==> config.mk <==
export PLATFORM = asap7
export DESIGN_NAME = sync_counter_n
export DESIGN_NICKNAME = d
export VERILOG_FILES = /design/src/rtl/syncnt_pkg.sv /design/src/rtl/syncnt_term.sv /design/src/rtl/sync_counter_n.sv
export SDC_FILE = /design/constraint.sdc
export NUM_CORES = 1
export LEC_CHECK = 0
export ABC_CLOCK_PERIOD_IN_PS = 350
export BUFFER_PORTS_ARGS = -buffer_cell BUFx3_ASAP7_75t_R
export CAP_MARGIN = 15
export CORE_ASPECT_RATIO = 0.5
export CORE_MARGIN = 1
export CORE_UTILIZATION = 27
export CORNER = TC
export DETAILED_ROUTE_END_ITERATION = 7
export HOLD_SLACK_MARGIN = 6.0
export SKIP_CTS_REPAIR_TIMING = 1
export SLEW_MARGIN = 20
export SYNTH_ARGS = -nofsm -noshare
export SYNTH_HDL_FRONTEND = slang
export SYNTH_SLANG_ARGS = --single-unit
==> constraint.sdc <==
# times in ps, capacitances in fF
create_clock -name CLK -period 350 [get_ports CLK]
set_input_delay 52.5 -clock CLK [delete_from_list [all_inputs] [get_ports CLK]]
set_output_delay 52.5 -clock CLK [all_outputs]
set_load 5 [all_outputs]
==> src/rtl/syncnt_pkg.sv <==
// Shared types for the sync_counter_n family: terminal-behaviour mode encoding.
package syncnt_pkg;

  typedef enum logic [1:0] {
    CM_WRAP    = 2'b00,
    CM_RELOAD  = 2'b01,
    CM_ONESHOT = 2'b10,
    CM_RSVD    = 2'b11
  } cnt_mode_t;

endpackage

==> src/rtl/syncnt_term.sv <==
// Terminal-value detector: all ones when counting up, zero when counting down.
module syncnt_term #(
  parameter int unsigned WIDTH = 8
) (
  input  logic [WIDTH-1:0] Q,
  input  logic             UD,
  output logic             at_term
);

  logic w_all_ones;
  logic w_all_zero;

  assign w_all_ones = &Q;
  assign w_all_zero = ~(|Q);
  assign at_term    = UD ? w_all_ones : w_all_zero;

endmodule

==> src/rtl/sync_counter_n.sv <==
// WIDTH-bit load/count/clear counter with up/down, wrap, auto-reload and one-shot
// terminal modes, plus a combinational carry chain for cascading.
module sync_counter_n
  import syncnt_pkg::*;
#(
  parameter int unsigned      WIDTH   = 8,
  parameter logic [WIDTH-1:0] RST_RLD = '0
) (
  input  logic             CLK,
  input  logic             CLR,
  input  logic             LDL,
  input  logic             RLDL,
  input  logic [WIDTH-1:0] D,
  input  logic             CI,
  input  logic             UD,
  input  logic [1:0]       MODE,
  output logic [WIDTH-1:0] Q,
  output logic [WIDTH-1:0] QB,
  output logic             CO,
  output logic             TCP,
  output logic             DONE
);

  localparam logic [WIDTH-1:0] LP_ONE = WIDTH'(1);

  logic [WIDTH-1:0] r_q;
  logic [WIDTH-1:0] r_rld;
  logic             r_done;
  logic             r_tcp;

  logic [WIDTH-1:0] w_q_nxt;
  logic             w_done_nxt;
  logic             w_at_term;
  logic             w_cnt_en;
  logic             w_term_evt;
  cnt_mode_t        w_mode;

  assign w_mode = cnt_mode_t'(MODE);

  syncnt_term #(
    .WIDTH (WIDTH)
  ) u_term (
    .Q       (r_q),
    .UD      (UD),
    .at_term (w_at_term)
  );

  // Counting is suppressed by a load in the same cycle and by an expired one-shot.
  assign w_cnt_en   = CI & LDL & ~r_done;
  assign w_term_evt = w_cnt_en & w_at_term;

  always_comb begin
    w_q_nxt    = r_q;
    w_done_nxt = r_done;
    if (!LDL) begin
      w_q_nxt    = D;
      w_done_nxt = 1'b0;
    end else if (w_cnt_en) begin
      if (!w_at_term) begin
        w_q_nxt = UD ? (r_q + LP_ONE) : (r_q - LP_ONE);
      end else begin
        unique case (w_mode)
          CM_RELOAD:  w_q_nxt    = r_rld;
          CM_ONESHOT: w_done_nxt = 1'b1;
          CM_WRAP,
          CM_RSVD:    w_q_nxt    = UD ? '0 : '1;
          default:    w_q_nxt    = r_q;
        endcase
      end
    end
  end

  always_ff @(posedge CLK) begin
    if (CLR) begin
      r_q    <= '0;
      r_rld  <= RST_RLD;
      r_done <= 1'b0;
      r_tcp  <= 1'b0;
    end else begin
      r_q    <= w_q_nxt;
      r_done <= w_done_nxt;
      r_tcp  <= w_term_evt;
      // Reload write lands after this edge, so a same-cycle terminal event uses the old value.
      if (!RLDL) begin
        r_rld <= D;
      end
    end
  end

  assign Q    = r_q;
  assign QB   = ~r_q;
  assign CO   = CI & w_at_term & ~r_done;
  assign TCP  = r_tcp;
  assign DONE = r_done;

endmodule
==> results of run 1 <==
==> routing by layer <==
layer | part of all wire | up-vias | wire (µm) | track usage
M4 | 0.069 | 32 | 31 | 0.00998
M7 | 0 | - | 0 | 0
M1 | - | 626 | - | -
M3 | 0.46 | 107 | 208 | 0.0965
M5 | 0.073 | 0 | 33 | 0.0282
M6 | 0 | 0 | 0 | 0
M2 | 0.40 | 853 | 179 | 0.115
==> layout make-up <==
class / instances / area [µm²] / area share
tap: 42 / 1.22 / 0.0508
timing repair buffer: 48 / 4.20 / 0.174
sequential: 18 / 5.26 / 0.218
inverter: 15 / 0.656 / 0.0272
clock buffer: 3 / 0.306 / 0.0127
multi-input combinational: 112 / 12.5 / 0.517
==> stage by stage <==
step,std cells,area (µm²),setup slack (ps)
floorplan,154,19.1,16.1
global placement,231,23.4,44.9
detailed placement,231,23.4,41.2
CTS,234,23.7,-2.97
global route,238,24.1,2.72
finish,238,24.1,10.1
==> synth_stat cells <==
cell and number:
DFFHQNx1 18, NAND2x1 17, INVx1 15, OA211x2 14
AND2x2 10, AO21x1 10, OA21x2 9, XNOR2x2 8
BUFx2 6, OR3x1 6, NOR2x1 4, AND3x1 3
AOI211x1 3, AOI21x1 3, OAI21x1 3, OR4x1 3
AND4x1 2, AO32x1 2, BUFx6f 2, OR5x1 2
XOR2x2 2, AND5x1 1, AO21x2 1, AO221x1 1
AO22x1 1, AO31x2 1, BUFx3 1, FAx1 1
NAND2x2 1, NAND3x1 1, OA31x2 1, OAI22x1 1
OR2x2 1
==> worst min-delay path by stage <==
stage / to / slack (ps) / depth (start not counted)
floorplan: Q[3] / 48 / 1
global placement: Q[3] / 65 / 2
detailed placement: Q[3] / 65 / 2
CTS: Q[3] / 9 / 2
global route: Q[3] / 8 / 2
finish: Q[3] / 9 / 2
==> worst reg2reg max path, stage delays in order (launching register included) <==
cell      delay (ps)
DFFHQNx1          65
OR2x2             33
OR5x1             64
NAND2x2           35
AOI21x1           35
OA211x2           52
OAI22x1           15
==> power breakdown <==
part | total (µW) | internal, µW | switching (µW)
sequential | 69.9 | 65.6 | 4.22
combinational | 78.4 | 39.2 | 39.2
clock | 34.1 | 15.6 | 18.4
total | 182 | 120 | 61.9
==> kinds of logic (layout without fill, tap and decap cells) <==
kind of cell	count (synthesis)	in the layout	synth area share
DFF	18	18	0.274
buffers and inverters	24	66	0.0769
adders and majority gates	1	1	0.0107
and+or+nand+nor	51	51	0.248
AOI/OAI and AO/OA	50	50	0.306
xor gates and xnor gates	10	10	0.0838
==> flip-flops by register name, indices dropped and copies added (netlist names) <==
| name | cells |
|---|---|
| TCP | 1 |
| Q | 8 |
| r_rld | 8 |
| DONE | 1 |
==> impl_metrics.ini, run 1 <==
[setup_path]
critPathTopFamily = simple AND/OR/NAND/NOR gates
worstPathRequired_ps = 298
r2r-start = Q[2]
slowest_stage_cell_crit_path = DFFHQNx1
critical_path_cell_count = 5
timing.critical_path.from = Q[2]
worstSetupEndpointType = output pin
rrSetupSlack_ps = 40
worstSetupStartpointType = flop
r2r_cells = 6
timing.critical_path.arrival_ps = 287
worst_r2r_endpoint = Q[3]
setup.worst_path.end = CO
timing_worst_setup_path_type = flop to output pin
critical_path.n_buffers_inverters = 1
worstPathCellList = OR2x2 > OR5x1 > AND2x4 > NOR2x1 > BUFx3
max_stage_delay_ps = 65
crit_path_max_fanout = 6

[sta]
setup_repair_after_global_routing_missed_its_margin = false
worst_margin_slew_ps = 108
skew_ps = 2.21
relSlewSlack = 0.662
final.hold.worst_slack_ps = 8.73
final-setup-viol-count = 0
endpoints_failing_hold = 0
achievable-frequency_mhz = 2940
final.setup.tns_ps = 0
finalMaxSlewViolations = 0
finalCritPeriodShare = 0.971
period_needed_ps = 340

[run_status]
run_status = completed

[floorplanning]
chipHeight_um = 7.95
ioPinCount = 35
floorplan.die.width_um = 13.9
floorplan_die_area_um2 = 111
initial_cell_density_of_the_core = 0.284
std_cell_rows = 21
core_area_um2 = 67.4

[routing]
detail_route.vias_per_cell = 6.80
route.detailed.drc = 0
dr.pass1.iters = 4
wl_per_cell_um = 1.90
remaining_antenna_violation_count_after_routing = 0
drt_wl_total_um = 452
vias = 1618
detailed_route_iter0_violations = 27

[power]
total_power_uw = 182
power.density_nw_per_um2 = 7560
leakagePower_uw = 0.0211
power.ir.vdd_worst_v = 0.00170

[synthesis]
avgSynthCellArea_um2 = 0.124
ys_top_cells_by_area = DFFHQNx1 (27%), OA211x2 (8.5%), NAND2x1 (7.8%), XNOR2x2 (6.7%), OA21x2 (4.8%)
synth_cells = 154
synth_top_cell_area_share = 0.274
mappedNetlistArea_um2 = 19.1
total_of_flip_flops_plus_latches_after_synthesis = 18
synth.lib_cells_used.distinct = 33
synth_fp_nets = 171
yosys_warnings = 1
synth_top_cell_by_area = DFFHQNx1
yosysSeqAreaShare = 0.274

[cts]
max-clock-path-buffers = 2
cts.sinks = 18
clock_tree.root_cell = BUFx4
depth_of_the_cts_h_tree = 1
clock_latency_on_the_worst_skew_pair_ps = 51
register_clock_pin_slew_on_the_reported_worst_setup_and_hold_paths_ps = 20
tritoncts = done
tritoncts.num_buffers = 3

[flow_run]
cap_violations = 0

[cells_and_area]
fin_util = 0.358
final_layout_size_suffix_gt1_frac = 0.510
num-nets-final = 215
layout.cells.most_common = BUFx3
num-fill-cells = 338
diode_count = 0
area_growth_syn_to_layout_pct = 26.0
mostFrequentLayoutCells = BUFx3 (48), DFFHQNx1 (17), NAND2x1 (17), INVx1 (15), OA211x2 (14)

[worst_hold_path]
worst_hold_startpoint = CLR
worst_hold_path_type = primary input to flop

[global_route]
grt_pass1_vias = 1453
globalRouteOverflowTotal = 0
global_route_wire_length_before_repair_um = 703
maximum_number_of_pins_on_one_net_before_global_route_repair = 18
global_route.usage.total = 0.0508

[placement]
globalplace.congestion = 0.538
port_buf_inserts = 34
detailed_place_hpwl_um = 360
No activity file was read; power rests on OpenSTA's default activity.
==> run 2, diff against run 1 <==
--- a/config.mk
+++ b/config.mk
@@ -5,7 +5,7 @@
 export SDC_FILE = /design/constraint.sdc
 export NUM_CORES = 1
 export LEC_CHECK = 0
-export ABC_CLOCK_PERIOD_IN_PS = 350
+export ABC_CLOCK_PERIOD_IN_PS = 440
 export BUFFER_PORTS_ARGS = -buffer_cell BUFx3_ASAP7_75t_R
 export CAP_MARGIN = 15
 export CORE_ASPECT_RATIO = 0.5
==> constraint.sdc (replaced) <==
# times in ps, capacitances in fF
create_clock -name CLK -period 440 [get_ports CLK]
set_input_delay 66 -clock CLK [delete_from_list [all_inputs] [get_ports CLK]]
set_output_delay 66 -clock CLK [all_outputs]
set_load 5 [all_outputs]
==> run 2 against run 1 <==
  * Global-route usage shrank 0.34 points
  * Non-clock buffer count decreased by 14
  * Critical path type unchanged
  * Critical endpoint unchanged
  * Total power decreased by 20%
  * Critical path depth unchanged
==> impl_metrics.ini, run 2 (same netlist as run 1, synthesis figures left out) <==
[cells_and_area]
multiInputGateArea_um2 = 12.4
mostFrequentLayoutCells = BUFx3 (34), DFFHQNx1 (18), NAND2x1 (17), INVx1 (15), OA211x2 (14)
area_growth_syn_to_layout_pct = 19.9
diode_count = 0
area.sequential_um2 = 5.25
layout.cells.most_common = BUFx3
fin_util = 0.341
num-nets-final = 201
final_layout_size_suffix_gt1_frac = 0.470
num-fill-cells = 351

[worst_hold_path]
worst_hold_startpoint = CLR
worst_hold_path_type = primary input to flop

[floorplanning]
floorplan.die.width_um = 13.9
initial_cell_density_of_the_core = 0.284
ioPinCount = 35
core_area_um2 = 67.4
chipHeight_um = 7.95
floorplan_die_area_um2 = 111
std_cell_rows = 21

[routing]
detailroute.wirelength.m4_um = 31
dr.pass1.iters = 3
vias = 1503
remaining_antenna_violation_count_after_routing = 0
detail_route.vias_per_cell = 6.68
wl_per_cell_um = 1.85
m2Wirelength_um = 176
detailroute.wirelength.m3_um = 179
detailed_route_iter0_violations = 18
route.detailed.drc = 0
drt_wl_total_um = 417

[sta]
relSlewSlack = 0.662
setup_repair_after_global_routing_missed_its_margin = false
period_needed_ps = 390
finalCritPeriodShare = 0.886
worst_margin_slew_ps = 108
finalMaxSlewViolations = 0
final.setup.tns_ps = 0
skew_ps = 2.79
achievable-frequency_mhz = 2560
endpoints_failing_hold = 0
final.hold.worst_slack_ps = 21.5
final-setup-viol-count = 0

[global_route]
globalRouteOverflowTotal = 0
global_route_wire_length_before_repair_um = 658
global_route.usage.total = 0.0474
maximum_number_of_pins_on_one_net_before_global_route_repair = 18
grt_pass1_vias = 1441

[cts]
clock_latency_on_the_worst_skew_pair_ps = 52
cts.sinks = 18
max-clock-path-buffers = 2
register_clock_pin_slew_on_the_reported_worst_setup_and_hold_paths_ps = 22
tritoncts = done
depth_of_the_cts_h_tree = 1
clock_tree.root_cell = BUFx4
tritoncts.num_buffers = 3

[placement]
globalplace.congestion = 0.552
port_buf_inserts = 34
detailed_place_hpwl_um = 337

[setup_path]
timing_worst_setup_path_type = flop to output pin
max_stage_delay_ps = 78
worstPathCellList = OR4x1 > OR5x1 > AND2x2 > NOR2x1 > BUFx3
worstPathRequired_ps = 374
crit_path_max_fanout = 7
timing.critical_path.arrival_ps = 324
worstSetupStartpointType = flop
critPathTopFamily = simple AND/OR/NAND/NOR gates
critical_path.n_buffers_inverters = 1
slowest_stage_cell_crit_path = DFFHQNx1
r2r-start = Q[5]
timing.critical_path.from = Q[5]
worstSetupEndpointType = output pin

[power]
power.density_nw_per_um2 = 6330
leakagePower_uw = 0.0189
power.ir.vdd_worst_v = 0.00135

[run_status]
run_status = completed

[flow_run]
cap_violations = 0
==> run 2: path summary, 6_finish.rpt <==
path,cells past startpoint,to,slack (ps)
hold / removal,2,Q[3],21
setup / recovery,5,CO,50
hold reg to reg,2,DONE,77
setup reg to reg,6,Q[3],95
==> run 2: layer usage <==
layer | global-route usage | vias up | share of wire
M1 | - | 599 | -
M2 | 0.114 | 771 | 0.42
M3 | 0.0859 | 101 | 0.43
M4 | 0.00606 | 32 | 0.074
M5 | 0.0266 | 0 | 0.072
M6 | 0 | 0 | 0
M7 | 0 | - | 0
==> run 2: final cells by class <==
type | count | area share
Clock buffer | 4 | 0.0184
Inverter | 15 | 0.0286
Multi-Input combinational cell | 112 | 0.541
Sequential cell | 18 | 0.229
Tap cell | 42 | 0.0534
Timing Repair Buffer | 34 | 0.130
==> run 2: report_power, final <==
part / internal (µW) / switching (µW) / leakage, µW / total (µW)
Clock: 16.5 / 15.9 / 0.000495 / 32.4
Combinational: 27.7 / 27.0 / 0.0144 / 54.7
Sequential: 52.1 / 6.05 / 0.00408 / 58.2
Total: 96.3 / 48.9 / 0.0189 / 145
==> run 2: per-stage QoR <==
step / std cells / total power (µW) / area (µm²) / worst slack, ps
2_1_floorplan: 154 / 103 / 19.1 / 103
3_3_place_gp: 221 / 115 / 22.5 / 89.5
3_5_place_dp: 221 / 115 / 22.5 / 85.1
4_1_cts: 225 / 146 / 22.9 / 52.1
5_1_grt: 225 / 150 / 22.9 / 42.2
6_report: 225 / 145 / 22.9 / 49.9
